**src/rtl/fetch_unit.sv**
```systemverilog
// fetch_unit: instruction fetch stage owning the PC and a req/ack instruction memory port.
//
// Ports:
//   i_Clock       - clock, rising edge
//   i_Reset       - asynchronous active-low reset
//   i_PCNextSel   - next-PC select: 00 PC+4, 01 PC+offset, 10 rs1+offset, 11 as 00
//   i_Offset      - sign-extended immediate of the held instruction
//   i_RegBase     - rs1 value for indirect jumps
//   i_Retire      - datapath finished the held instruction
//   o_IMemReq     - registered instruction read request
//   o_IMemAddr    - read address (always the PC)
//   i_IMemAck     - read data valid this cycle
//   i_IMemData    - instruction word
//   o_Inst        - held instruction (NOP_INST when none is held)
//   o_InstValid   - o_Inst holds a fetched instruction
//   o_PC          - PC of the held or requested instruction
//   o_PCPlus4     - o_PC + 4 for link writeback
//   o_Misaligned  - misaligned target trap (only with FETCH_MISALIGN_TRAP_EN)
//
// Build option FETCH_MISALIGN_TRAP_EN: a misaligned target halts the unit until
// reset; without it the low two target bits are cleared and fetch continues.
module fetch_unit #(
    parameter logic [31:0] RESET_PC = 32'h0000_0000,
    parameter logic [31:0] NOP_INST = 32'h0000_0013
) (
    input  logic        i_Clock,
    input  logic        i_Reset,
    input  logic [1:0]  i_PCNextSel,
    input  logic [31:0] i_Offset,
    input  logic [31:0] i_RegBase,
    input  logic        i_Retire,
    output logic        o_IMemReq,
    output logic [31:0] o_IMemAddr,
    input  logic        i_IMemAck,
    input  logic [31:0] i_IMemData,
    output logic [31:0] o_Inst,
    output logic        o_InstValid,
    output logic [31:0] o_PC,
    output logic [31:0] o_PCPlus4
`ifdef FETCH_MISALIGN_TRAP_EN
    ,
    output logic        o_Misaligned
`endif
);

`ifdef FETCH_MISALIGN_TRAP_EN
    typedef enum logic [1:0] {IDLE, FETCH, EXEC, HALT} state_t;
`else
    typedef enum logic [1:0] {IDLE, FETCH, EXEC} state_t;
`endif

    state_t      state;
    logic [31:0] target;

    // Reserved select 11 falls through to PC+4; JALR clears bit 0 of its target.
    always_comb
        target = (i_PCNextSel == 2'b01) ? o_PC + i_Offset :
                 (i_PCNextSel == 2'b10) ? (i_RegBase + i_Offset) & ~32'h1 :
                 o_PC + 32'd4;

    assign o_IMemAddr = o_PC;
    assign o_PCPlus4  = o_PC + 32'd4;

    always_ff @(posedge i_Clock or negedge i_Reset) begin
        if (!i_Reset) begin
            state       <= IDLE;
            o_PC        <= RESET_PC;
            o_Inst      <= NOP_INST;
            o_InstValid <= 1'b0;
            o_IMemReq   <= 1'b0;
`ifdef FETCH_MISALIGN_TRAP_EN
            o_Misaligned <= 1'b0;
`endif
        end else begin
            case (state)
                IDLE: begin
                    state     <= FETCH;
                    o_IMemReq <= 1'b1;
                end
                FETCH: if (i_IMemAck) begin
                    o_Inst      <= i_IMemData;
                    o_InstValid <= 1'b1;
                    o_IMemReq   <= 1'b0;
                    state       <= EXEC;
                end
                EXEC: if (i_Retire) begin
                    o_Inst      <= NOP_INST;
                    o_InstValid <= 1'b0;
`ifdef FETCH_MISALIGN_TRAP_EN
                    // The faulting target is still loaded so it is visible on o_PC.
                    o_PC <= target;
                    if (|target[1:0]) begin
                        state        <= HALT;
                        o_Misaligned <= 1'b1;
                        o_IMemReq    <= 1'b0;
                    end else begin
                        state     <= FETCH;
                        o_IMemReq <= 1'b1;
                    end
`else
                    o_PC      <= target & ~32'h3;
                    state     <= FETCH;
                    o_IMemReq <= 1'b1;
`endif
                end
                default: ;
            endcase
        end
    end

endmodule
```
**config.mk**
```make
export PLATFORM = asap7
export DESIGN_NAME = fetch_unit
export DESIGN_NICKNAME = d
export VERILOG_FILES = /design/src/rtl/fetch_unit.sv
export SDC_FILE = /design/constraint.sdc
export NUM_CORES = 1
export LEC_CHECK = 0
export ABC_AREA = 1
export BUFFER_PORTS_ARGS = -buffer_cell BUFx3_ASAP7_75t_R
export CORE_MARGIN = 1
export CORE_UTILIZATION = 52
export CORNER = TC
export CTS_CLUSTER_SIZE = 20
export DETAILED_ROUTE_END_ITERATION = 10
export GPL_TIMING_DRIVEN = 1
export PLACE_DENSITY_LB_ADDON = 0.25
export RECOVER_POWER = 25
export SLEW_MARGIN = 30
export SYNTH_ARGS = -nofsm -noshare
export SYNTH_HDL_FRONTEND = slang
export SYNTH_SLANG_ARGS = --single-unit
export TNS_END_PERCENT = 10
```
**constraint.sdc**
```tcl
# times in ps, capacitances in fF
create_clock -name i_Clock -period 390 [get_ports i_Clock]
set_clock_uncertainty 20 [all_clocks]
set_input_delay 58.5 -clock i_Clock [delete_from_list [all_inputs] [get_ports i_Clock]]
set_output_delay 58.5 -clock i_Clock [all_outputs]
set_load 10 [all_outputs]
```
# ---- Word level (Yosys, flattened, before mapping)
# Index checks and enable logic that the tools add are counted.
dict set report totals {
  latchBits 0
  regBits 66
  mem_bits_ro 0
  output_inout_bits 130
  ramBits 0
  n_memories 0
  wordCells 34
}
dict set report op_classes {
  n_div 0
  order_cmp 0
  muxes 14
  n_shift 0
  n_eq_ne 6
  n_reduce_logical 6
  n_bitwise 0
  mul 0
  addsub 3
}
# operator n
set ops {}
lappend ops {{32-bit 2-to-1 mux} 4}
lappend ops {{32-bit adder} 2}
lappend ops {{32-bit case mux with 2 select lines} 1}
lappend ops {{32-bit by 3-bit adder with 32-bit output (second input constant)} 1}
lappend ops {{2-bit case mux with 3 select lines} 1}
lappend ops {{3-bit AND reduction} 2}
lappend ops {{2-bit by 1-bit == test with 1-bit output (second input constant)} 2}
lappend ops {{2-bit == test (second input constant)} 2}
lappend ops {{1-bit 2-to-1 mux} 4}
lappend ops {{2-bit 2-to-1 mux} 2}
lappend ops {{2-bit != test (second input constant)} 2}
lappend ops {{1-bit case mux with 3 select lines} 1}
lappend ops {{3-bit nonzero test} 1}
lappend ops {{2-bit zero test} 1}
lappend ops {{1-bit case mux with 2 select lines} 1}
lappend ops {{2-bit AND reduction} 1}
lappend ops {{2-bit nonzero test} 1}

# ---- Longest topological paths before layout
dict set report logic_depth {
  word_depth 3
  mapped_depth 14
  ltp_nobuf 14
}

# ---- Worst setup path after synthesis
# No wires, ideal clock.
dict set report synth_path {
  kind {flip-flop to output port}
  startpoint {reg o_PC[2], in the netlist o_IMemAddr[2]}
  endpoint {out o_PCPlus4[28]}
  arrival_time_ps 380.1
  path_stages_with_launch 12
  slack_ps -68.6
  cell_sequence {DFFASRHQNx1 > BUFx6f > NOR2x2 > NAND2x2 > NOR2x2 > AND2x4 > NAND2x2 > NOR2x2 > NAND2x2 > NOR2x1 > AOI21x1 > NOR2x1}
}
dict set report synth_via {
  elab_chain_cells 1
}
# item line
set synth_lines {}
lappend synth_lines {{from (decl)} 38} ;# output logic [31:0] o_PC,
lappend synth_lines {{from (signal assigned)} 101} ;# o_PC <= target & ~32'h3;
lappend synth_lines {{32-bit by 3-bit adder with 32-bit output} 62} ;# assign o_PCPlus4 = o_PC + 32'd4;
lappend synth_lines {{to (decl)} 39} ;# output logic [31:0] o_PCPlus4
# No other way between the ends.

# ---- Final worst setup path
# Ends and elaborated chain as after synthesis.

==> metrics.yaml <==
placement.cell_area_um2: 160.1
rsz0062_at_grt: "true"
period_needed_ps: 441.2
die_w_um: 18.13
maxSlewHeadroom_pct: 47.40
p_per_area_nw_per_um2: 18240
grt_overflow: 0
synth_area_um2: 135.2
worst_slew_pin_slew_ps: 168.3
area_delta_synth_final_pct: 23.75
async_flop_share_pct: 100.0
setup_viol: 26
synth_area_per_cell_um2: 0.1113
core.rowCount: 59
cts_tree: "built"
fin_ws_ps: -51.22
ys_top_cells_by_count: "197 x INVx1, 128 x AOI21x1, 124 x NOR2x1"
yosys_warnings: 1
clock.fmax_mhz: 2266
cts_root_buf: "BUFx4"
yosysMostFrequentCell: "INVx1"
fin_util_pct: 65.28
clockBufferDepth: 2
antenna_left: 0
min_path_type: "in2reg"
violations: "negative setup slack"
status: "complete, but fails checks"
clk_pin_slew_ps: 27
slew_violations: 0
chipHeight_um: 18.13
vias_per_cell: 6.893
path_max_fanout: 5
yosys.area.top_type: "DFFASRHQNx1"
finalCritPeriodShare_pct: 113.1
coreArea_um2: 256.3
dieArea_um2: 328.5
routabilityCongestion: 0.6059
start_kind: "register"
placedCellCount: 1601
clkLatencyLatePin_ps: 66
io_buffers: 225
route.detailed.drc: 0
vias: 11500
drive_gt1_share_pct: 37.85
cts_buffers: 9
antenna_cells: 0
worstPathArrival_ps: 363
wire_per_inst_um: 2.153
ios: 232
first_global_vias: 10900
peakVddDrop_uv: 13060
fin_area_um2: 167.3
synth_cells: 1215
yosysSeqAreaShare_pct: 18.22
dp_slack_ps: -7.627
ys_ff_latch: 65
p_leak_nw: 127.2
cp-end-kind: "output port"
drt_iter0_drc: 263
finalHoldViolations: 0
drt_wl_total_um: 3594
synth.distinct_cells: 40
grt_max_degree: 60
grtUsageTotal_pct: 13.15
cp.required_ps: 312
dp.final_hpwl_um: 3026
ys.flop_type: "DFFASRHQNx1"
drt_pre_antenna_iters: 4
synth.top_cell.area_share_pct: 18.22
timing.setup.tns_ps: -757.0
cts.sinks: 65
start_util_pct: 52.75
grt_pass1_wl_um: 5465
num-nets-final: 1649
synth_area_leaders: "DFFASRHQNx1 18%, AOI21x1 11%, OAI21x1 9.6%, NOR2x1 8.0%, NAND2x1 7.8%"
fin_cells: 1669
critPathKind: "reg2out"
h-tree-depth: 3
cap_violations: 0
-- kinds of logic after synthesis --
group	Yosys count	share of synthesized area [%]
AO/OA/AOI/OAI	385	32.27
XOR/XNOR	104	12.37
adder cells (fa/ha/maj)	6	0.6362
buffers and inverters	279	10.92
flip-flops	65	18.22
other	2	0.06470
AND/OR/NAND/NOR	374	25.51
-- per-layer routing --
| layer | vias up | wire length [um] | global-route usage (%) |
|---|---|---|---|
| M2 | 6075 | 1192 | 30.16 |
| M5 | 2 | 156 | 3.685 |
| M3 | 787 | 1792 | 27.24 |
| M7 | - | 0 | 0 |
| M6 | 0 | 0 | 0 |
| M1 | 4469 | - | - |
| M4 | 171 | 452 | 2.976 |
-- sequential cells by signal (all words and copies together), names as in the netlist --
signal       flops
o_InstValid      1
o_IMemAddr      30
o_Inst          32
state            2
-- power breakdown --
group | switching, mW | leakage [nW] | internal (mW)
registers | 0.0686 | 11.5 | 0.323
logic | 1.61 | 114 | 0.899
clock network | 0.0873 | 2.11 | 0.0614
-- final timing paths --
kind	depth (start not counted)	endpoint	from	slack [ps]
min	3	state[1]	i_Retire	4
max reg2reg	15	o_IMemAddr[22]	o_IMemAddr[2]	-14
min reg2reg	1	o_Inst[1]	o_Inst[1]	36
max	11	o_PCPlus4[28]	o_IMemAddr[2]	-51
max in group asynchronous	5	o_IMemAddr[23]	i_Reset	184
min in group asynchronous	4	o_Inst[21]	i_Reset	13
-- through the flow --
stage,hold slack [ps],power [mW]
global placement,36.89,2.811
CTS,1.368,3.024
floorplan,11.83,2.346
detailed placement,37.61,2.822
global route,0.1209,3.142
finish,3.609,3.052
-- layout by cell type, fill, tap and decap left out, types with 6 or more instances in the layout --
cell           n
OAI21x1      111
NOR2x2         9
XOR2x2        51
BUFx3        266
BUFx2         39
AOI22x1       13
INVx2         10
AND2x2        77
OR3x1          9
AOI221x1       6
XNOR2x2       50
BUFx4          9
TIEHIx1       65
TIELOx1        6
AO21x1        70
OA21x2        21
NOR2x1       120
NAND3x1        8
BUFx6f        19
AO32x1        29
AND3x1         8
NAND2x1      120
INVx1        192
DFFASRHQNx1   65
OR2x2          8
AOI21x1      128
-- critical path, stage by stage, from the launching register on --
cell         delay, ps
DFFASRHQNx1         73
NOR2x2              20
NAND2x2             18
NOR2x2              14
AND2x4              23
NAND2x2             15
NOR2x2              22
NAND2x2             29
NOR2x1              18
AOI21x1             23
NOR2x2              14
BUFx6f              24
-- layout make-up --
| cell class | instances | area, um^2 |
|---|---|---|
| sequential | 65 | 24.64 |
| inverter | 205 | 9.200 |
| clock buffer | 10 | 1.123 |
| timing repair buffer | 325 | 29.00 |
| multi-input combinational | 869 | 96.02 |
| fill | 1434 | 89.01 |
| tie | 71 | 3.106 |
| clock inverter | 6 | 0.8019 |
| tap | 118 | 3.441 |
-- repair_timing --
action / in CTS / in global routing
hold endpoints to repair: 32 / 37
endpoints found under the setup margin: 22 / 31
setup buffers: 10 / 5
pin swaps: 13 / 9
gates resized for setup: 32 / 11
cloned: 0 / 0
hold buffers: 32 / 3
(Power assumes the default switching activity.)
